===== src/rtl/sseg_scan_decoder.sv =====
// Receive-side decoder for a multiplexed four-digit seven-segment bus.
// Qualifies each digit after a stable dwell, decodes it to BCD and publishes whole frames.
module sseg_scan_decoder #(
  parameter int unsigned STABLE_CYCLES = 16
) (
  input  logic        clk,
  input  logic        rst,
  input  logic [7:0]  sseg_in,
  input  logic [3:0]  an_in,
  output logic [15:0] digits,
  output logic [3:0]  dp,
  output logic [3:0]  err,
  output logic        frame_err,
  output logic        frame_valid
);

  typedef enum logic {COLLECT = 1'b0, PUBLISH = 1'b1} state_t;

  localparam logic [15:0] CNT_MAX  = 16'(STABLE_CYCLES);
  localparam logic [15:0] CNT_LAST = 16'(STABLE_CYCLES - 1);

  // Returns {invalid, value}; the dp bit is already stripped by the caller.
  function automatic logic [4:0] seg_decode(input logic [6:0] seg);
    logic [4:0] res;
    res = 5'b1_1111;
    case (seg)
      7'h7E: res = 5'h00;
      7'h30: res = 5'h01;
      7'h6D: res = 5'h02;
      7'h79: res = 5'h03;
      7'h33: res = 5'h04;
      7'h5B: res = 5'h05;
      7'h5F: res = 5'h06;
      7'h70: res = 5'h07;
      7'h7F: res = 5'h08;
      7'h7B: res = 5'h09;
      default: res = 5'b1_1111;
    endcase
    return res;
  endfunction

  // Returns {exactly_one_selected, digit_index} for an active-low anode vector.
  function automatic logic [2:0] anode_sel(input logic [3:0] an);
    logic [2:0] res;
    res = 3'b000;
    case (an)
      4'b1110: res = 3'b100;
      4'b1101: res = 3'b101;
      4'b1011: res = 3'b110;
      4'b0111: res = 3'b111;
      default: res = 3'b000;
    endcase
    return res;
  endfunction

  logic [3:0]  an_q, an_p1;
  logic [7:0]  sseg_q, sseg_p1;
  logic [15:0] stable_cnt;
  logic        same, cap_stb, cap_ok, cap_acc, cap_err;
  logic [1:0]  cap_idx;
  logic [3:0]  cap_val;
  logic [15:0] shadow_val;
  logic [3:0]  shadow_dp, shadow_err;
  logic [3:0]  seen, seen_nxt;
  state_t      state, state_nxt;

  // Stage p0: input registers and their one-cycle-old copy for the stability compare
  always_ff @(posedge clk or posedge rst) begin
    if (rst) begin
      an_q       <= 4'hF;
      sseg_q     <= 8'h00;
      an_p1      <= 4'hF;
      sseg_p1    <= 8'h00;
      stable_cnt <= 16'd0;
    end else begin
      an_q    <= an_in;
      sseg_q  <= sseg_in;
      an_p1   <= an_q;
      sseg_p1 <= sseg_q;
      if (!same)
        stable_cnt <= 16'd0;
      else if (stable_cnt != CNT_MAX)
        stable_cnt <= stable_cnt + 16'd1;
    end
  end

  assign same    = (an_q == an_p1) && (sseg_q == sseg_p1);
  assign cap_stb = same && (stable_cnt == CNT_LAST);
  assign {cap_ok, cap_idx}  = anode_sel(an_q);
  assign cap_acc = cap_stb && cap_ok;
  assign {cap_err, cap_val} = seg_decode(sseg_q[7:1]);

  // Stage p1: per-digit shadow frame
  always_ff @(posedge clk or posedge rst) begin
    if (rst) begin
      shadow_val <= 16'h0000;
      shadow_dp  <= 4'h0;
      shadow_err <= 4'h0;
    end else if (cap_acc) begin
      shadow_val[{cap_idx, 2'b00} +: 4] <= cap_val;
      shadow_dp[cap_idx]                <= sseg_q[0];
      shadow_err[cap_idx]               <= cap_err;
    end
  end

  // A capture landing in the PUBLISH cycle starts the next frame's seen set.
  always_comb begin
    seen_nxt = (state == PUBLISH) ? 4'h0 : seen;
    if (cap_acc)
      seen_nxt[cap_idx] = 1'b1;
    state_nxt = state;
    if (state == COLLECT) begin
      if (seen_nxt == 4'hF)
        state_nxt = PUBLISH;
    end else begin
      state_nxt = COLLECT;
    end
  end

  always_ff @(posedge clk or posedge rst) begin
    if (rst) begin
      seen  <= 4'h0;
      state <= COLLECT;
    end else begin
      seen  <= seen_nxt;
      state <= state_nxt;
    end
  end

  // Stage p2: published frame
  always_ff @(posedge clk or posedge rst) begin
    if (rst) begin
      digits      <= 16'h0000;
      dp          <= 4'h0;
      err         <= 4'h0;
      frame_err   <= 1'b0;
      frame_valid <= 1'b0;
    end else begin
      frame_valid <= (state == PUBLISH);
      if (state == PUBLISH) begin
        digits    <= shadow_val;
        dp        <= shadow_dp;
        err       <= shadow_err;
        frame_err <= |shadow_err;
      end
    end
  end

endmodule


===== config.mk =====
export PLATFORM = ihp-sg13g2
export DESIGN_NAME = sseg_scan_decoder
export DESIGN_NICKNAME = d
export VERILOG_FILES = /design/src/rtl/sseg_scan_decoder.sv
export SDC_FILE = /design/constraint.sdc
export NUM_CORES = 1
export LEC_CHECK = 0
export BUFFER_PORTS_ARGS = -buffer_cell sg13g2_buf_1
export CAP_MARGIN = 20
export CORE_MARGIN = 20
export CORE_UTILIZATION = 55
export DETAILED_ROUTE_END_ITERATION = 8
export GPL_TIMING_DRIVEN = 1
export HOLD_SLACK_MARGIN = 0.1
export PLACE_DENSITY = 0.78
export SLEW_MARGIN = 10
export SYNTH_ARGS = -nofsm -noshare
export SYNTH_HDL_FRONTEND = slang
export SYNTH_SLANG_ARGS = --single-unit
export TNS_END_PERCENT = 100

===== constraint.sdc =====
create_clock -name clk -period 5.5 [get_ports clk]
set_input_delay 0.825 -clock clk [delete_from_list [all_inputs] [get_ports clk]]
set_output_delay 0.825 -clock clk [all_outputs]
set_load 0.01 [all_outputs]

### After elaboration in Yosys (flattened, before gate mapping)

Cells that the tools add are included.

| operators by class | value |
|---|---|
| multiplexer cells | 13 |
| shift operators | 2 |
| reductions and logical operators | 5 |
| order comparisons | 2 |
| add/sub/neg operators | 2 |
| bitwise operators | 1 |
| equality and inequality tests | 20 |

Operators by type and width:

| cell | count |
|---|---|
| $eq A7 B7 Y1 const B | 8 |
| $pmux W5 S10 | 1 |
| $mux W16 | 2 |
| $add A16 B1 Y16 const B | 1 |
| $bwmux W16 | 1 |
| $eq A16 B4 Y1 const B | 1 |
| $eq A4 B4 Y1 const B | 4 |
| $ne A16 B5 Y1 const B | 1 |
| $shift A4 B6 Y16 const A | 1 |
| $shiftx A4 B6 Y16 | 1 |
| $eq A7 B6 Y1 const B | 2 |
| $pmux W3 S4 | 1 |
| $bwmux W4 | 2 |
| $eq A8 B8 Y1 | 1 |
| $mux W4 | 2 |
| $neg A4 Y6 | 1 |
| $eq A4 B3 Y1 const B | 1 |
| $eq A4 B4 Y1 | 1 |
| $logic_and A1 B1 Y1 | 4 |
| $or A4 B4 Y4 | 1 |
| $reduce_or A4 Y1 | 1 |
| $lt A2 B3 Y1 const B | 1 |
| $mux W1 | 3 |
| $demux W1 S2 | 1 |
| other kinds (2) | 2 |

| word-level totals | value |
|---|---|
| bits in registers | 95 |
| input port bits | 14 |
| word-level logic and storage cells | 60 |

### Depth between registers and ports, before layout

Gate-level depths: netlist of the first run.

| logic depth | value |
|---|---|
| word-level depth | 11 |
| depth in mapped cells | 8 |

### Least setup slack after synthesis of the first run

Ideal clock, no wire load.

| timing path | value |
|---|---|
| path type | register -> register |
| from | register sseg_q[1] |
| to | register shadow_val[14] |
| required time | 5.377 ns |
| data arrival time | 1.220 ns |
| setup slack | 4.157 ns |
| stages on the path, launching flop included | 8 |
| cell sequence | dfrbpq_1 -> buf_8 -> xor2_1 -> nor4_1 -> nand3_1 -> buf_4 -> nor4_2 -> mux2_1 |

| on the way | value |
|---|---|
| longest elaborated chain between the ends | 4 |

RTL lines:

| element | RTL line | text |
|---|---|---|
| start, declared | 57 | `logic [7:0] sseg_q, sseg_p1;` |
| start signal, assigned | 77 | `sseg_q <= sseg_in;` |
| $eq A7 B7 Y1, or another cell as far along | 26 | `case (seg)` |
| $pmux W5 S10 / $logic_and A1 B1 Y1 (equally long branches) | 26, 87 |  |
| $shiftx A4 B6 Y16 / $logic_and A1 B1 Y1 (equally long branches) | 100, 88 |  |
| $bwmux W16 / $logic_and A1 B1 Y1 (equally long branches) | 100, 90 |  |
| end signal, assigned by index | 100 | `shadow_val[{cap_idx, 2'b00} +: 4] <= cap_val;` |
| end, declared | 62 | `logic [15:0] shadow_val;` |

Several ways; a longest one is shown, not always the timed one.
A chain may end at the register's enable or synchronous reset.

==> results of run 1 <==
-- how the worst max path moves through the flow --
stage	from	to	slack [ns]
floorplan	rst	an_p1[0]$_DFF_PP1_	2.83
global placement	rst	err[1]$_DFFE_PP0P_	3.46
detailed placement	rst	err[2]$_DFFE_PP0P_	3.41
CTS	rst	err[1]$_DFFE_PP0P_	3.75
global route	rst	err[2]$_DFFE_PP0P_	3.68
finish	rst	err[1]$_DFFE_PP0P_	3.77
-- area by class of cell --
| type | instances | area [sq um] | share of cell area |
|---|---|---|---|
| inverters | 15 | 81.6 | 0.0101 |
| flip-flops and latches | 95 | 4650 | 0.577 |
| repair buffers | 66 | 479 | 0.0594 |
| clock inverters | 1 | 5.44 | 0.000675 |
| clock buffers | 17 | 392 | 0.0486 |
| multi-input cells | 200 | 2450 | 0.304 |
-- flip-flops by register name, indices dropped and copies added, names as in the netlist, 8 cells and up --
signal / flops
digits: 16
shadow_val: 16
stable_cnt: 16
sseg_q: 8
sseg_p1: 8
-- power by group through the flow --
stage / Combinational, W / Sequential, W / Clock, W
6_report: 0.0000278 / 0.000941 / 0.000374
5_1_grt: 0.0000309 / 0.000941 / 0.000406
3_5_place_dp: 0.0000279 / 0.000950 / 0
4_1_cts: 0.0000281 / 0.000941 / 0.000383
2_1_floorplan: 0.0000216 / 0.000951 / 0
3_3_place_gp: 0.0000270 / 0.000950 / 0
-- placed cells by master, fill, tap and decap left out --
master and n:
a21o_1 4, a21oi_1 4, a22oi_1 1, and3_1 3, and4_1 3, buf_1 66
buf_4 1, buf_8 16, dfrbpq_1 95, inv_1 16, mux2_1 48, nand2_1 13
nand2b_1 8, nand3_1 11, nand3b_1 1, nand4_1 8, nor2_1 22, nor2b_1 2
nor3_1 6, nor4_1 15, nor4_2 1, o21ai_1 18, or2_1 2, or3_1 2
or4_1 2, xnor2_1 5, xor2_1 21
-- synth_stat cells, types with 4 or more instances --
| cell | number |
|---|---|
| nor3_1 | 6 |
| nand3_1 | 11 |
| buf_1 | 7 |
| nand2_1 | 13 |
| mux2_1 | 48 |
| a21o_1 | 4 |
| nand4_1 | 8 |
| dfrbpq_1 | 95 |
| nor4_1 | 15 |
| xor2_1 | 21 |
| a21oi_1 | 4 |
| inv_1 | 15 |
| nor2_1 | 22 |
| xnor2_1 | 5 |
| o21ai_1 | 18 |
| nand2b_1 | 8 |
-- per-layer routing --
| metal | GRT usage | share of wire | up-vias | wire [um] |
|---|---|---|---|---|
| Metal1 | - | - | 1344 | - |
| Metal2 | 0.144 | 0.52 | 1104 | 5180 |
| Metal3 | 0.0967 | 0.46 | 40 | 4510 |
| Metal4 | 0.000383 | 0.017 | 2 | 167 |
| Metal5 | 0 | 0.0011 | - | 11 |
-- cell families after synthesis --
group                  after synthesis  synth area share
buffers and inverters               30            0.0341
XOR/XNOR                            26            0.0513
multiplexers                        48             0.118
AND/OR/NAND/NOR                     99             0.128
flip-flops                          95             0.633
AO/OA/AOI/OAI                       27            0.0355
-- worst max-delay path: stages --
cell,delay [ns]
buf_1,0.05
inv_1,0.13
buf_1,0.23
buf_1,0.21
buf_1,0.20
buf_1,0.23
-- stage by stage --
| stage | instance area (sq um) | util | power (W) | setup WS (ns) |
|---|---|---|---|---|
| 3_3_place_gp | 7660 | 0.607 | 0.000977 | 3.46 |
| 6_report | 8060 | 0.638 | 0.00134 | 3.77 |
| 5_1_grt | 8060 | 0.638 | 0.00138 | 3.68 |
| 3_5_place_dp | 7660 | 0.607 | 0.000978 | 3.41 |
| 2_1_floorplan | 7350 | - | 0.000973 | 2.83 |
| 4_1_cts | 8060 | 0.638 | 0.00135 | 3.75 |
==> metrics, run 1 <==
min-delay worst type flop to flop; number of failing setup endpoints in the final timing report 0; status complete, but fails checks; Final Net Count 409; most area-hungry cell type in the Yosys netlist dfrbpq_1; shortest clock period the worst path allows after layout around 1.7 ns; number of buffers inserted by post-CTS setup repair 0; Die Outline Area approximately 24,000 sq um; relative max-transition margin 0.827; Reg power frac 0.701; Net Switching 0.000177 W; synthesized area per cell about 23 sq um; die width around 160 um; cell count of the worst reg-to-reg path 5; htree depth 4; library cells used by synthesis 28; initial antenna violation count 0; TritonCTS clock tree done; clock-pin slew on the worst setup and hold paths 0.03 ns; Cell Pwr Density between 150 and 200 nW/um^2; die span in y 156 um; capturing point of the worst reg2reg path shadow_val[11]$_DFFE_PP0P_; unrepaired setup endpoints after global routing no; power share of the clock group 0.279; tightest hold margin between 0.2 and 0.25 ns; area grow syn2layout 9.62%; final hold violation count 0; Post-DRT Antenna Nets 0; dominant register cell in the synthesized netlist dfrbpq_1; setup clock skew after layout 0.00411 ns; startpoint of the most critical hold path sseg_q[7]$_DFF_PP0_; share of final-layout standard cells stronger than drive strength 1 0.0457; later-pin clock latency in the skew report 0.33 ns; diode count 0; ratio of final minimum period to clock period 0.315; aggregate global routing overflow 0; initial cell density of the core 0.582; Routed WL per cell 25.1 um; synth top area cells dfrbpq_1, mux2_1, xor2_1, nor4_1, o21ai_1; element type at the critical path end async pin; worst-path fanout max 8; aggregate negative setup slack 0 ns; max_cap viols 0; HPWL Detailed 7.62 mm; Inserted Clock Buffers 17; Ports 40; pin count of the biggest net entering global routing 17; fin cells a little under 400; worst-case hold path end point sseg_p1[7]$_DFF_PP0_; Residual DRC 0; cell area after technology mapping 7350 sq um; final-report max-slew violation count 0; Total Routed Length 9.88 mm; Row Count 29; violations in the final reports max-fanout violations; combinational fraction of design power 0.021; tapcell count 0; global routing usage summed across all routing layers 0.0588; Worst setup SP type input port; switching fraction of total power 0.132; total of fill cells in the finished design 584; count of vias placed by the detailed router 2,490; DR iter-0 viols 92; first-pass GRT wire length 15.9 mm; measured slew at the worst slew-check pin 0.435 ns; clk sinks 95; number of iterations in the first detailed-routing pass 4; required arrival time at the worst endpoint 5.65 ns; Highest Clock Rate 578 MHz; max-fanout violation count 1; number of hold-repair buffers added at the cts stage 0; buffer depth of the longest clock path 2; signal arrival time at the worst endpoint 1.88 ns; sequential area share after synthesis 0.633; vias in the first global route 2,591; PortBufs 39; leakage power figure 335 nW; count of yosys warnings during synthesis 1; critical register-to-register path startpoint stable_cnt[11]$_DFFE_PP0P_; clock tree root driver cell buf_4; global placement routability congestion around 0.49; internal reg-to-reg setup slack 3.85 ns; Crit Path Category input port to async pin; post-synthesis instance total 325; number of cells on the worst hold path 0; number of register bits inferred by synthesis 95; total of cells resized after clock tree synthesis 0; mean number of vias per cell 6.32; internal power summed over all cells 0.00117 W; maximum VDD drop 0.00206 V; placed cell count 376; area fraction of the dominant cell type after synthesis 0.633; CORE AREA 12,600 sq um; syn nets 339
No activity file was read; power rests on OpenSTA's default activity.
==> run 2: changes to the inputs <==
clock period = 1.7 ns   (was 5.5 ns; I/O delays follow)
==> run 2 against run 1 <==
  * Sequential cell count did not move
  * Cell count rose by 4.8%
  * The flow still finishes with violations (max-fanout violations)
  * First-iteration DRC count is 110% higher
  * Clock power rose to 3.3 times the previous value
  * Combinational power rose to 4.0 times the previous value
  * Die area did not move
  * Largest cell class unchanged
  * Critical path type is now flop to flop
  * Non-clock buffer count increased by 19
  * Clock skew up 0.00090 ns
  * Via count rose by 4.5%
==> metrics, run 2 (synthesis gave the netlist of run 1 again) <==
status complete, but fails checks; violations in the final reports max-fanout violations; pin count of the biggest net entering global routing 17 (unchanged); number of failing setup endpoints in the final timing report 0 (unchanged); overall power 0.00437 W (+230%); vias in the first global route 2,705 (+4.4%); DR iter-0 viols 195 (+110%); aggregate global routing overflow 0 (unchanged); number of buffers inserted by post-CTS setup repair 0 (unchanged); Die Outline Area 24,200 sq um (unchanged); Crit Path Category flop to flop; commonest cells after routing, fill and taps aside dfrbpq_1, buf_1, mux2_1; min-delay worst type flop to flop; total of fill cells in the finished design 567 (-2.9%); unrepaired setup endpoints after global routing no; Ports 40 (unchanged); clock-pin slew on the worst setup and hold paths 0.04 ns (about the same); max_cap viols 0 (unchanged); TritonCTS clock tree done; clk sinks 95 (unchanged); setup clock skew after layout 0.00501 ns (+0.000896 ns); buffer depth of the longest clock path 2 (unchanged); Highest Clock Rate 672 MHz; cell at the slowest stage of the critical path or4_1; aggregate negative setup slack 0 ns (unchanged); final hold violation count 0 (unchanged); clock tree root driver cell buf_4; measured slew at the worst slew-check pin 0.305 ns (-0.130 ns); Residual DRC 0 (unchanged); Row Count 29 (unchanged); count of vias placed by the detailed router 2,603 (+4.5%); share of final-layout standard cells stronger than drive strength 1 0.0484 (+0.00274); cell-by-cell trace of the critical path xor2_1, nor4_1, nand3_1, or4_1, mux2_1; placed cell count 383 (+1.9%); global routing usage summed across all routing layers 0.0625 (+0.00365); number of iterations in the first detailed-routing pass 4 (unchanged); first-pass GRT wire length 17.4 mm (+8.9%); maximum VDD drop 0.00514 V (+150%); Max stage delay on crit path 0.41 ns (+0.18 ns); most common cell after layout, fill and taps aside dfrbpq_1; ratio of final minimum period to clock period 0.875; Final Net Count 428 (+4.6%); worst-path fanout max 7 (-1); area occupied by registers 4650 sq um (unchanged); initial cell density of the core 0.582 (unchanged); fin cells 413 (+4.8%); final-report max-slew violation count 0 (unchanged); max-fanout violation count 1 (unchanged); die width 156 um (unchanged); global placement routability congestion 0.490 (+0.18%); Inserted Clock Buffers 17 (unchanged); die span in y 156 um (unchanged); HPWL Detailed 7.88 mm (+3.4%); area taken by multi-input logic gates 2450 sq um (unchanged); signal arrival time at the worst endpoint 1.70 ns (-0.18 ns); shortest clock period the worst path allows after layout 1.49 ns; PortBufs 39 (unchanged); element type at the critical path end flop; Routed WL per cell 25.3 um (+0.79%); tapcell count 0 (unchanged); Cell Pwr Density 526 nW/um^2 (+220%); Worst setup SP type flop; relative max-transition margin 0.878 (+0.0517); leakage power figure 322 nW (-3.7%); htree depth 4 (unchanged); required arrival time at the worst endpoint 1.91 ns (-3.74 ns); initial antenna violation count 0 (unchanged); Post-DRT Antenna Nets 0 (unchanged); later-pin clock latency in the skew report 0.33 ns (about the same); mean number of vias per cell 6.30 (-0.27%); Total Routed Length 10.4 mm (+5.7%); area grow syn2layout 13.0%; leading registers by flop count digits x16, shadow_val x16, stable_cnt x16; total of cells resized after clock tree synthesis 0 (unchanged); diode count 0 (unchanged); CORE AREA 12,600 sq um (unchanged)
-- run 2: cell count changes in the layout (fill, tap and decap cells not counted), sizes merged --
cell	delta
dlygate4sd3	+12
buf	+7
-- run 2: timing repair --
action,in CTS,in global routing
setup endpoints to repair,0,0
hold buffers,12,0
endpoints found under the hold margin,12,0
-- run 2: worst max-delay path: cells and delay by family, from the launching register on --
kind          cells  cell delay, ns
mux               1            0.18
simple gates      3            0.84
xor+xnor          1            0.12
flops             1            0.23
-- run 2: final timing paths --
| kind | slack, ns | startpoint | to | depth (start not counted) |
|---|---|---|---|---|
| setup / recovery | 0.21 | sseg_q[3]$_DFF_PP0_ | shadow_val[4]$_DFFE_PP0P_ | 5 |
| hold / removal | 0.23 | sseg_q[2]$_DFF_PP0_ | sseg_p1[2]$_DFF_PP0_ | 0 |
| setup reg to reg | 0.21 | sseg_q[3]$_DFF_PP0_ | shadow_val[4]$_DFFE_PP0P_ | 5 |
| hold reg to reg | 0.23 | sseg_q[2]$_DFF_PP0_ | sseg_p1[2]$_DFF_PP0_ | 0 |
| max in group asynchronous | 1.03 | rst | digits[12]$_DFFE_PP0P_ | 4 |
| min in group asynchronous | 0.31 | rst | sseg_p1[5]$_DFF_PP0_ | 3 |
-- run 2: area by class of cell --
cell class | count | share of cell area
Clock inverter | 1 | 0.000655
Sequential cell | 95 | 0.560
Inverter | 15 | 0.0100
Timing Repair Buffer | 85 | 0.0876
Multi-Input combinational cell | 200 | 0.295
Clock buffer | 17 | 0.0472
-- run 2: report_power, final --
part | total, W | internal, W | switching [W]
sequential | 0.00304 | 0.00303 | 0.0000149
clock | 0.00122 | 0.000710 | 0.000507
combinational | 0.000110 | 0.0000481 | 0.0000622
-- run 2: per-stage QoR --
stage	instance area (sq um)	hold WS [ns]	utilization	worst slack [ns]
2_1_floorplan	7350	0.192	-	0.357
4_1_cts	8310	0.231	0.658	0.218
3_3_place_gp	7720	0.219	0.611	0.251
6_report	8310	0.231	0.658	0.212
5_1_grt	8310	0.248	0.658	0.100
3_5_place_dp	7720	0.220	0.611	0.240
-- run 2: layer usage --
layer	routed length (um)	GRT usage	up-vias	share of wire
Metal1	-	-	1387	-
Metal2	5730	0.162	1166	0.55
Metal3	4560	0.0964	50	0.44
Metal4	144	0	0	0.014
Metal5	0	0	-	0
